$ cat config.mk
export PLATFORM = ihp-sg13g2
export DESIGN_NAME = tile_ocl_slave
export DESIGN_NICKNAME = d
export VERILOG_FILES = /design/src/rtl/chronos_pkg.sv /design/src/rtl/tile_ocl_slave.sv
export SDC_FILE = /design/constraint.sdc
export NUM_CORES = 1
export LEC_CHECK = 0
export ABC_AREA = 1
export BUFFER_PORTS_ARGS = -buffer_cell sg13g2_buf_2
export CAP_MARGIN = 20
export CORE_AREA = 25 25 229 232
export DETAILED_ROUTE_END_ITERATION = 12
export DIE_AREA = 0 0 254 257
export PLACE_DENSITY_LB_ADDON = 0.05
export SYNTH_ARGS = -nofsm -noshare
export SYNTH_HDL_FRONTEND = slang
export SYNTH_SLANG_ARGS = --single-unit
export TNS_END_PERCENT = 50
$ cat constraint.sdc
create_clock -name clk -period 1.95 [get_ports clk]
set_input_delay 0.39 -clock clk [delete_from_list [all_inputs] [get_ports clk]]
set_output_delay 0.39 -clock clk [all_outputs]
set_load 0.02 [all_outputs]
$ cat src/rtl/chronos_pkg.sv
// Shared chronos definitions: OCL error return words, tile component IDs
// and the state encoding of the per-tile OCL register slave.
package chronos_pkg;

  localparam logic [31:0] OCL_BAD_ADDR_DATA = 32'hDEADDEAD;
  localparam logic [31:0] OCL_TIMEOUT_DATA  = 32'hDEADBEEF;

  // Component IDs as carried in address bits [15:8]
  localparam logic [7:0] ID_TASK_UNIT  = 8'd0;
  localparam logic [7:0] ID_COALESCER  = 8'd1;
  localparam logic [7:0] ID_CQ         = 8'd2;
  localparam logic [7:0] ID_L2         = 8'd3;
  localparam logic [7:0] ID_SPLITTER   = 8'd4;
  localparam logic [7:0] ID_UNDO_LOG   = 8'd5;
  localparam logic [7:0] ID_SERIALIZER = 8'd6;
  localparam logic [7:0] ID_CORE_BASE  = 8'd8;

  typedef enum logic [2:0] {
    OCL_IDLE,
    OCL_W_WAIT,
    OCL_W_ISSUE,
    OCL_B_SEND,
    OCL_R_ISSUE,
    OCL_R_WAIT,
    OCL_R_SEND
  } tile_ocl_state_t;

endpackage

$ cat src/rtl/tile_ocl_slave.sv
// Per-tile OCL endpoint: decodes component ID / register offset from single-beat
// OCL transactions and drives a one-cycle register strobe bus to the tile components.
module tile_ocl_slave
  import chronos_pkg::*;
#(
  parameter int N_COMP       = 16,
  parameter int READ_TIMEOUT = 64
) (
  input  logic                   clk,
  input  logic                   rstn,

  input  logic                   ocl_awvalid,
  output logic                   ocl_awready,
  input  logic [31:0]            ocl_awaddr,
  input  logic                   ocl_wvalid,
  output logic                   ocl_wready,
  input  logic [31:0]            ocl_wdata,
  output logic                   ocl_bvalid,
  input  logic                   ocl_bready,

  input  logic                   ocl_arvalid,
  output logic                   ocl_arready,
  input  logic [31:0]            ocl_araddr,
  output logic                   ocl_rvalid,
  output logic [31:0]            ocl_rdata,
  input  logic                   ocl_rready,

  output logic [N_COMP-1:0]      reg_wvalid,
  output logic [7:0]             reg_waddr,
  output logic [31:0]            reg_wdata,
  output logic [N_COMP-1:0]      reg_arvalid,
  output logic [7:0]             reg_araddr,
  input  logic [N_COMP-1:0]      reg_rvalid,
  input  logic [N_COMP*32-1:0]   reg_rdata
);

  localparam int CW = $clog2(READ_TIMEOUT);
  localparam logic [CW-1:0] CNT_LAST = CW'(READ_TIMEOUT - 1);

  tile_ocl_state_t   state;
  logic [7:0]        id;
  logic [7:0]        off;
  logic [CW-1:0]     cnt;

  logic [N_COMP-1:0] id_onehot;
  logic [N_COMP-1:0] ar_onehot;
  logic              id_ok;
  logic              sel_rvalid;
  logic [31:0]       sel_rdata;
  logic              unused_addr_bits;

  assign unused_addr_bits = ^{ocl_awaddr[31:16], ocl_araddr[31:16]};

  // An out-of-range ID decodes to an all-zero one-hot, which suppresses every strobe
  always_comb begin
    id_onehot  = '0;
    ar_onehot  = '0;
    sel_rvalid = 1'b0;
    sel_rdata  = '0;
    for (int unsigned i = 0; i < N_COMP; i++) begin
      if (ocl_araddr[15:8] == 8'(i)) ar_onehot[i] = 1'b1;
      if (id == 8'(i)) begin
        id_onehot[i] = 1'b1;
        sel_rvalid   = reg_rvalid[i];
        sel_rdata    = reg_rdata[i*32 +: 32];
      end
    end
  end

  assign id_ok = |id_onehot;

  // Address readies are gated by rstn so they read 0 throughout reset
  assign ocl_awready = rstn && (state == OCL_IDLE);
  assign ocl_arready = rstn && (state == OCL_IDLE);
  assign ocl_wready  = (state == OCL_W_WAIT);
  assign ocl_bvalid  = (state == OCL_B_SEND);
  assign ocl_rvalid  = (state == OCL_R_SEND);
  assign reg_waddr   = off;
  assign reg_araddr  = off;

  always_ff @(posedge clk or negedge rstn) begin
    if (!rstn) begin
      state       <= OCL_IDLE;
      id          <= '0;
      off         <= '0;
      cnt         <= '0;
      ocl_rdata   <= '0;
      reg_wdata   <= '0;
      reg_wvalid  <= '0;
      reg_arvalid <= '0;
    end else begin
      reg_wvalid  <= '0;
      reg_arvalid <= '0;
      case (state)
        OCL_IDLE: begin
          if (ocl_awvalid) begin
            id    <= ocl_awaddr[15:8];
            off   <= ocl_awaddr[7:0];
            state <= OCL_W_WAIT;
          end else if (ocl_arvalid) begin
            id          <= ocl_araddr[15:8];
            off         <= ocl_araddr[7:0];
            reg_arvalid <= ar_onehot;
            state       <= OCL_R_ISSUE;
          end
        end
        OCL_W_WAIT: begin
          if (ocl_wvalid) begin
            reg_wdata  <= ocl_wdata;
            reg_wvalid <= id_onehot;
            state      <= OCL_W_ISSUE;
          end
        end
        OCL_W_ISSUE: state <= OCL_B_SEND;
        OCL_B_SEND: begin
          if (ocl_bready) state <= OCL_IDLE;
        end
        OCL_R_ISSUE: begin
          cnt <= '0;
          if (id_ok) begin
            state <= OCL_R_WAIT;
          end else begin
            ocl_rdata <= OCL_BAD_ADDR_DATA;
            state     <= OCL_R_SEND;
          end
        end
        OCL_R_WAIT: begin
          if (sel_rvalid) begin
            ocl_rdata <= sel_rdata;
            state     <= OCL_R_SEND;
          end else if (cnt == CNT_LAST) begin
            ocl_rdata <= OCL_TIMEOUT_DATA;
            state     <= OCL_R_SEND;
          end else if (cnt != '1) begin
            cnt <= cnt + 1'b1;
          end
        end
        OCL_R_SEND: begin
          if (ocl_rready) state <= OCL_IDLE;
        end
        default: state <= OCL_IDLE;
      endcase
    end
  end

endmodule

==> Word-level counts from Yosys, hierarchy flattened <==
Index checks and enable logic that the tools add are counted.
{ "word_totals": {"regBits": 121, "word_cells": 158, "output_inout_bits": 117, "in_bits": 631} }
{ "classes": {"n_mux": 90, "n_eq_ne": 47, "add_sub_neg": 1, "n_reduce_logical": 12} }
{ "op_table": {"columns": ["operator", "count"], "rows": [
  ["32-bit two-way mux", 19],
  ["8-bit by 4-bit == test with 1-bit output, second input constant", 16],
  ["16-bit two-way mux", 5],
  ["8-bit by 3-bit == test with 1-bit output, second input constant", 8],
  ["32-bit case mux with 2 select lines", 1],
  ["1-bit two-way mux", 48],
  ["8-bit by 2-bit == test with 1-bit output, second input constant", 4],
  ["8-bit two-way mux", 4],
  ["3-bit two-way mux", 7],
  ["3-bit case mux with 7 select lines", 1],
  ["6-bit two-way mux", 3],
  ["8-bit by 1-bit == test with 1-bit output, second input constant", 2],
  ["8-bit zero test", 2],
  ["16-bit OR reduction", 1],
  ["6-bit case mux with 2 select lines", 1],
  ["2-bit != test, second input constant", 5],
  ["3-bit == test, second input constant", 3],
  ["6-bit by 1-bit adder with 6-bit output, second input constant", 1],
  ["3-bit by 2-bit == test with 1-bit output, second input constant", 2],
  ["6-bit == test, second input constant", 1],
  ["3-bit != test, second input constant", 2],
  ["6-bit != test, second input constant", 1],
  ["5-bit AND reduction", 1],
  ["2-bit by 1-bit != test with 1-bit output, second input constant", 2],
  ["8 further kinds", 10]
]} }

==> Depth between registers and ports, before layout <==
Gate-level depths: netlist of the first run.
{ "depth": {"depth_word": 19, "ltp_mapped": 16, "depth_no_buf": 13} }

==> Least setup slack after synthesis of the first run <==
OpenSTA, ideal clock, no wires.
{ "synth_path": {"kind": "flip-flop to flip-flop", "from": "reg id[4]", "to": "reg ocl_rdata[8]", "required_ps": 1828, "slack_ps": 490, "synth_period_minus_slack_ps": 1460, "path_buffers": 4, "arrival_ps": 1338, "path_stages_with_launch": 17, "setup_time_ps": 122, "cell_sequence": "dfrbpq_1 nor2_2 nand3_1 nor2b_1 buf_4 nand2_2 buf_4 nor2b_1 nor2_1 nand2_2 nor2_2 nand3_1 buf_8 nand2_2 buf_8 nand2_2 nand2_2"} }
{ "synth_via": {"elab_chain_cells": 19, "word_cells_on_any_way": 70, "classes_between": "17 x eq/ne; 50 x mux; 3 x reduce/logical"} }
{ "synth_rtl": {"columns": ["element", "line", "text"], "rows": [
  ["start: declaration", "tile_ocl_slave.sv:41", "logic [7:0] id;"],
  ["start signal: assignment", "tile_ocl_slave.sv:97", "id <= ocl_awaddr[15:8];"],
  ["start signal: assignment", "tile_ocl_slave.sv:101", "id <= ocl_araddr[15:8];"],
  ["8-bit zero test", "tile_ocl_slave.sv:62", "if (id == 8'(i)) begin"],
  ["1-bit two-way mux or 32-bit two-way mux (tied branches) (16 in series)", "tile_ocl_slave.sv:62", null],
  ["3-bit != test (no line) or 32-bit two-way mux (tied branches)", null, null],
  ["3-bit AND reduction (no line) or 32-bit case mux with 2 select lines (tied branches)", null, null],
  ["end signal: assignment", "tile_ocl_slave.sv:129", "ocl_rdata <= sel_rdata;"],
  ["end: declaration", "tile_ocl_slave.sv:25", "output logic [31:0] ocl_rdata,"]
]} }
Several ways; a longest one is shown, not always the timed one.
A chain may end at the register's enable or synchronous reset.

==> Worst setup path in the final report of the first run <==
{ "layout_path": {"from": "reg id[4]", "to": "reg ocl_rdata[19]"} }
Same word-level chain as after synthesis.

==> results by group, run 1 <==
Floorplan
  – Die area: around 65000 um2
  – Initial Util: 41.96%
  – Horiz. Die Dim: ~250 um
  – # rows: 54
  – N_taps: 0
  – IO Pins: 748
  – Die height: between 200 and 300 um
  – Core Area: between 40000 and 50000 um2

Synthesis
  – Syn nets: 2165
  – Yosys warns: 1
  – Synthesized cell area: 17430 um2
  – Gate Count Post-Synth: 1534
  – Yosys top cell by area: dfrbpq_1
  – Synth cell types: 25
  – Complex-gate fraction of the synthesized area: 15.16%
  – Main combinational cell family by area after synthesis: simple AND/OR/NAND/NOR gates
  – Syn avg cell area: 11.36 um2
  – Post-synthesis mux area share: 3.539%
  – Synth top area share: between 30% and 40%
  – Fraction of synthesized cell area in xor and xnor cells: 0%
  – Top cells by area, synth: dfrbpq_1 34%, nand2_1 17%, o21ai_1 9.9%, nor2_1 8.6%, inv_1 7.0%
  – Seq cells post-synth: 121
  – Register area share after synthesis: about a third
  – Simple-gate area share of the yosys netlist: 35.73%

Finish
  – Commonest non-fill, non-tap cell in the layout: buf_2
  – Final #Nets: 3011
  – Register area: 5928 um2
  – Most frequent cells in the layout: 750 x buf_2, 397 x nand2_1, 231 x inv_1
  – Filler cell count: 2483
  – Area of the multi-input gates: 9502 um2
  – Fraction of layout cells with a size suffix above 1: between 30% and 40%
  – # diodes: 0
  – Area Overhead vs Synth: 50.04%

Critical path
  – Crit path buffers/inverters: 3
  – Arr. time, crit path: 2.07 ns
  – CP max stage cell: buf_1
  – Delay-heaviest family, CP: simple AND/OR/NAND/NOR gates
  – Setup CP Type: flip-flop to flip-flop
  – Worst path required time: roughly 2.2 ns
  – CP max FO: 8
  – Setup crit start kind: flip-flop
  – Slowest Stage Delay on Critical Path: 0.24 ns
  – Most numerous cell on the critical path: nor2_1
  – CP endpoint kind: flip-flop
  – Worst-path cell chain: nor2_2, nand4_1, buf_2, nor2_1, buf_2, buf_1, nand2_1, o21ai_1, nor2_1, nand2_1, nor2_1, nor2b_1, a21oi_2

Placed design
  – Port bufs: 715
  – Post-DP HPWL: ~76000 um
  – Placer Congestion: 0.6756

Job
  – Max Cap Viol: 0

CTS
  – Clk sinks: between 100 and 150
  – Num CTS Buffers: 49
  – Worst-skew pair later-pin latency: between 0.3 and 0.4 ns
  – Max Buffers Root-to-Sink: 3
  – CTS tree: done
  – Root buffer cell: buf_8
  – Htree depth: 5
  – Clock Pin Slew Worst Setup and Hold Paths: 0.02 ns

Timing
  – Pins over their fanout limit: 1
  – Setup TNS Final: 0 ns
  – Final setup vio count: 0
  – Tmin final: approximately 1.8 ns
  – Min Hold Slack: about 0.22 ns
  – Fmax: approximately 540 MHz
  – Rel. slew slack: a little over four fifths
  – Slew Viols, Final: 0
  – Worst slew pin tran: 0.3836 ns
  – Fin. Hold Viols: 0
  – Skew final: 0.006971 ns
  – Fin crit share: 94.19%

Power and ir drop
  – Combinational Power Share: 26.7%
  – Pwr dens: 409.0 nW/um2
  – Switch share: 26.86%
  – PnR Total Power: about 11 mW
  – P_sw: roughly 2.9 mW
  – Pleak: around 1100 nW
  – Worst IR Drop VDD: 0.005515 V
  – Flop pwr share: 41.2%
  – Int Power: 7.822 mW
  – Clock power share: 32.1%

Routing
  – Total Wirelength: 87560 um
  – Routed Antenna Nets: 0
  – DRC viols: 0
  – Vias: 13580
  – Initial DRT Pass Iterations: 4
  – 1st-iter DRT viols: between 1000 and 1500
  – Vias per cell: 5.693
  – Wire length per cell: 36.71 um

Run status
  – Run status: finished, violations left
  – Failing checks: max-fanout violations

Global route
  – Largest net degree at the start of global routing: 17
  – Antenna violations before repair: 0
  – GRT Total Usage: 16.97%
  – Vias in the first global route: 13180
  – First-pass GRT wire length: 116600 um
  – Total gr overflow: 0

Worst hold path
  – Hold Crit Class: input pin to flip-flop
[final cells by class]
cell class	count	share of cell area [%]
clock inverters	7	0.1457
flip-flops and latches	121	22.67
clock buffers	49	5.751
multi-input cells	1100	36.33
repair buffers	883	30.41
inverters	225	4.690
[worst register-to-register path: stages, from the launching register on]
cell	delay, ns
dfrbpq_1	0.19
nor2_2	0.15
nand4_1	0.16
buf_2	0.12
nor2_1	0.16
buf_2	0.21
buf_1	0.24
nand2_1	0.09
o21ai_1	0.05
nor2_1	0.10
nand2_1	0.06
nor2_1	0.05
nor2b_1	0.08
a21oi_2	0.06
[Yosys cell counts]
master	number
nand3b_1	4
nand2_1	397
mux2_1	34
o21ai_1	190
inv_2	1
nor4_1	1
a21oi_1	21
nand4_1	10
nor2_2	4
buf_1	60
nor3_1	32
buf_8	5
a21oi_2	21
and3_1	1
dfrbpq_1	121
nand3_1	43
nand2b_1	11
nand2_2	30
nor2b_2	3
a22oi_1	39
inv_1	224
buf_2	18
buf_4	5
nor2b_1	52
nor2_1	207
[cells by family after synthesis]
family,Yosys count
and+or+nand+nor,795
muxes,34
buffers and inverters,313
AOI/OAI and AO/OA,271
DFF,121
[flip-flops by register name, indices dropped and copies added, names as in the netlist]
register     count
reg_wvalid      16
ocl_rdata       32
reg_wdata       32
reg_arvalid     16
reg_araddr       8
state            3
id               8
cnt              6
[per-layer routing]
metal	up-vias	part of all wire, %	wire length [um]	GRT usage [%]
Metal4	8	5.2	4526	0.4089
Metal1	6580	-	-	-
Metal3	565	49	42640	29.49
Metal2	6424	46	40310	38.94
Metal5	-	0.087	76	0
[what timing repair did]
item                                    4_1_cts  5_1_grt
resized for setup                             0        8
setup buffers                                 0        8
hold buffers                                  0        0
endpoints found under the setup margin        0       26
[stage by stage]
step	cells	worst slack (ns)	instance area (um2)	util, %
2_1_floorplan	1534	0.4897	17430	-
3_3_place_gp	2321	0.1442	24520	59.02
3_5_place_dp	2321	0.1191	24520	59.02
4_1_cts	2377	0.1042	26060	62.73
5_1_grt	2385	-0.007836	26150	62.95
6_report	2385	0.1133	26150	62.95
[power groups by stage]
stage | Sequential [mW] | Combinational [mW] | Clock (mW)
final | 4.40 | 2.86 | 3.44
after global routing | 4.44 | 3.06 | 3.57
after CTS | 4.40 | 2.82 | 3.44
after detailed placement | 4.41 | 2.80 | 0
after global placement | 4.39 | 2.78 | 0
after floorplan | 4.62 | 1.27 | 0
[final timing paths]
path | startpoint | end | slack (ns) | cells after the start
setup / recovery | id[4] | ocl_rdata[19] | 0.11 | 13
hold / removal | ocl_wdata[12] | reg_wdata[12] | 0.22 | 2
setup reg to reg | id[4] | ocl_rdata[19] | 0.11 | 13
hold reg to reg | ocl_rdata[4] | ocl_rdata[4] | 0.29 | 2
max in group asynchronous | rstn | reg_wvalid[12] | 0.92 | 4
min in group asynchronous | rstn | reg_araddr[1] | 0.28 | 1
Note: power is estimated with default switching activity, not from simulation.
==> run 2, diff against run 1 <==
--- a/config.mk
+++ b/config.mk
@@ -8,9 +8,10 @@
 export ABC_AREA = 1
 export BUFFER_PORTS_ARGS = -buffer_cell sg13g2_buf_2
 export CAP_MARGIN = 20
-export CORE_AREA = 25 25 229 232
+export CORE_AREA = 20 20 237 240
 export DETAILED_ROUTE_END_ITERATION = 12
-export DIE_AREA = 0 0 254 257
+export DIE_AREA = 0 0 257 260
+export MAX_ROUTING_LAYER = Metal4
 export PLACE_DENSITY_LB_ADDON = 0.05
 export SYNTH_ARGS = -nofsm -noshare
 export SYNTH_HDL_FRONTEND = slang
==> results by group, run 2 (synthesized netlist as in run 1, its figures left out) <==
Finish
  – Final std cells w/o fill: 2388 (+0.13%)
  – Commonest non-fill, non-tap cell in the layout: buf_2
  – Top flop regs: ocl_rdata: 32 flops, reg_wdata: 32 flops
  – Area of the multi-input gates: 9495 um2 (about the same)
  – # diodes: 0 (unchanged)
  – Area Overhead vs Synth: 49.94% (about the same)
  – Fraction of layout cells with a size suffix above 1: 36.89% (about the same)
  – Most frequent cells in the layout: 758 x buf_2, 396 x nand2_1, 231 x inv_1
  – Final #Nets: 3014 (+0.10%)
  – Filler cell count: 2950 (+19%)
  – Final instance area: 26140 um2 (about the same)
  – Register area: 5928 um2 (unchanged)

Global route
  – GRT Total Usage: 22.26% (+5.3 points)
  – Largest net degree at the start of global routing: 17 (unchanged)
  – Total gr overflow: 0 (unchanged)
  – Antenna violations before repair: 0 (unchanged)
  – Vias in the first global route: 13320 (+1.1%)
  – First-pass GRT wire length: 114800 um (-1.6%)

Timing
  – Final setup vio count: 0 (unchanged)
  – Skew final: 0.009835 ns (+0.002864 ns)
  – Fmax: 536.4 MHz (-1.5%)
  – Fin crit share: 95.60% (+1.4 points)
  – Setup TNS Final: 0 ns (unchanged)
  – Fin. Hold Viols: 0 (unchanged)
  – Rel. slew slack: 86.58% (+1.9 points)
  – Slew Viols, Final: 0 (unchanged)
  – Min Hold Slack: 0.2166 ns (-0.002946 ns)
  – RSZ-0062 raised after global routing: true
  – Tmin final: 1.864 ns (+0.02746 ns)
  – Worst slew pin tran: 0.3364 ns (-0.04720 ns)
  – Pins over their fanout limit: 1 (unchanged)

CTS
  – Cts hold-fix bufs: 0 (unchanged)
  – Root buffer cell: buf_8
  – Clk sinks: 121 (unchanged)
  – Max Buffers Root-to-Sink: 3 (unchanged)
  – Worst-skew pair later-pin latency: 0.37 ns (about the same)
  – Num CTS Buffers: 49 (unchanged)
  – CTS tree: done
  – Htree depth: 5 (unchanged)
  – Clock Pin Slew Worst Setup and Hold Paths: 0.02 ns (about the same)

Routing
  – DRC viols: 0 (unchanged)
  – Wire length per cell: 35.83 um (-2.4%)
  – Vias per cell: 5.612 (-1.4%)
  – DRT Metal2 WL: 38380 um (-4.8%)
  – Routed Antenna Nets: 0 (unchanged)
  – 1st-iter DRT viols: 825 (-24%)
  – Metal4 WL: 5186 um (+15%)
  – Metal3 WL: 42000 um (-1.5%)
  – Vias: 13400 (-1.3%)
  – Initial DRT Pass Iterations: 5 (+1)
  – Total Wirelength: 85570 um (-2.3%)

Job
  – Max Cap Viol: 0 (unchanged)

Critical path
  – FF-to-FF path depth: 15 (+2)
  – Worst-path cell chain: nor2_2, nand3_1, nor2b_2, buf_1, nand2_2, nor2b_1, nor2_1, nand2_1, nor2_1, nand2_2, nand2_2, buf_2, buf_1, nor2b_1, a21oi_2
  – Setup crit start kind: flip-flop
  – Worst path required time: 2.19 ns (about the same)
  – CP endpoint kind: flip-flop
  – RR Endpoint: ocl_rdata[5]
  – Arr. time, crit path: 2.10 ns (+0.03 ns)
  – Most numerous cell on the critical path: nand2_2
  – Slowest Stage Delay on Critical Path: 0.18 ns (-0.06 ns)
  – Setup CP Type: flip-flop to flip-flop
  – Worst R2R Setup Slack: 0.09 ns (-0.03 ns)
  – CP max FO: 7 (-1)
  – CP max stage cell: dfrbpq_1
  – RR Startpoint: id[4]

Floorplan
  – Die area: 66820 um2 (+2.4%)
  – IO Pins: 748 (unchanged)
  – # rows: 57 (+5.6%)
  – Initial Util: 37.37% (-4.6 points)
  – Core Area: 46640 um2 (+12%)
  – Horiz. Die Dim: 257 um (+1.2%)
  – N_taps: 0 (unchanged)
  – Die height: 260 um (+1.2%)

Worst hold path
  – Hold EP: reg_wdata[9]
  – WHS Path Cells: 2 (unchanged)
  – Min-delay src: ocl_wdata[9]
  – Hold Crit Class: input pin to flip-flop

Power and ir drop
  – Pwr dens: 407.6 nW/um2 (-0.33%)
  – PnR Total Power: 10.65 mW (-0.39%)
  – Pleak: 1418 nW (+27%)
  – Worst IR Drop VDD: 0.007327 V (+33%)

Run status
  – Run status: finished, violations left
  – Failing checks: max-fanout violations

Placed design
  – Inst Count DP: 2327 (+0.26%)
  – Port bufs: 715 (unchanged)
  – Placer Congestion: 0.8215 (+22%)
  – DP Area: 24530 um2 (about the same)
  – Post-DP HPWL: 74010 um (-2.7%)
-- run 2: layout make-up --
class | count | share of cell area [%]
flip-flops and latches | 121 | 22.68
inverters | 225 | 4.693
clock inverters | 7 | 0.1458
repair buffers | 886 | 30.40
multi-input cells | 1100 | 36.33
clock buffers | 49 | 5.755
-- run 2: how the worst max path moves through the flow --
| stage | slack, ns | start | depth (start not counted) | to |
|---|---|---|---|---|
| 2_1_floorplan | 0.49 | id[4] | 16 | ocl_rdata[8] |
| 3_3_place_gp | 0.09 | id[4] | 11 | ocl_rdata[17] |
| 3_5_place_dp | 0.07 | id[4] | 14 | ocl_rdata[5] |
| 4_1_cts | 0.03 | id[5] | 14 | ocl_rdata[5] |
| 5_1_grt | -0.04 | id[4] | 15 | ocl_rdata[5] |
| 6_report | 0.09 | id[4] | 15 | ocl_rdata[5] |
-- run 2: repair_timing --
action,in CTS,in global routing
gates resized for setup,0,6
setup buffers,0,5
endpoints found under the setup margin,0,40
-- run 2: report_power, final --
| group | switching (mW) | total (mW) | internal, mW |
|---|---|---|---|
| combinational | 1.60 | 2.85 | 1.24 |
| sequential | 0.232 | 4.38 | 4.14 |
| clock | 0.991 | 3.43 | 2.44 |
-- run 2: metrics by stage --
stage                     util [%]  worst slack (ns)
final                        56.04           0.08584
after detailed placement     52.59           0.06575
after CTS                    55.90           0.03011
after global routing         56.04          -0.03615
after floorplan                  -            0.4897
after global placement       52.59           0.08931
-- run 2: layer usage --
metal   global-route usage [%]  part of all wire [%]  vias up
Metal3                   28.31                    49      536
Metal5                       -                     0        -
Metal1                       -                     -     6588
Metal2                   36.34                    45     6277
Metal4                  0.6086                   6.1        0
-- run 2: worst max-delay path: cells and delay by family (launching register included) --
family                 cells  cell delay (ns)
AOI/OAI and AO/OA          1             0.05
buffers and inverters      3             0.40
DFF                        1             0.18
and+or+nand+nor           11             1.10
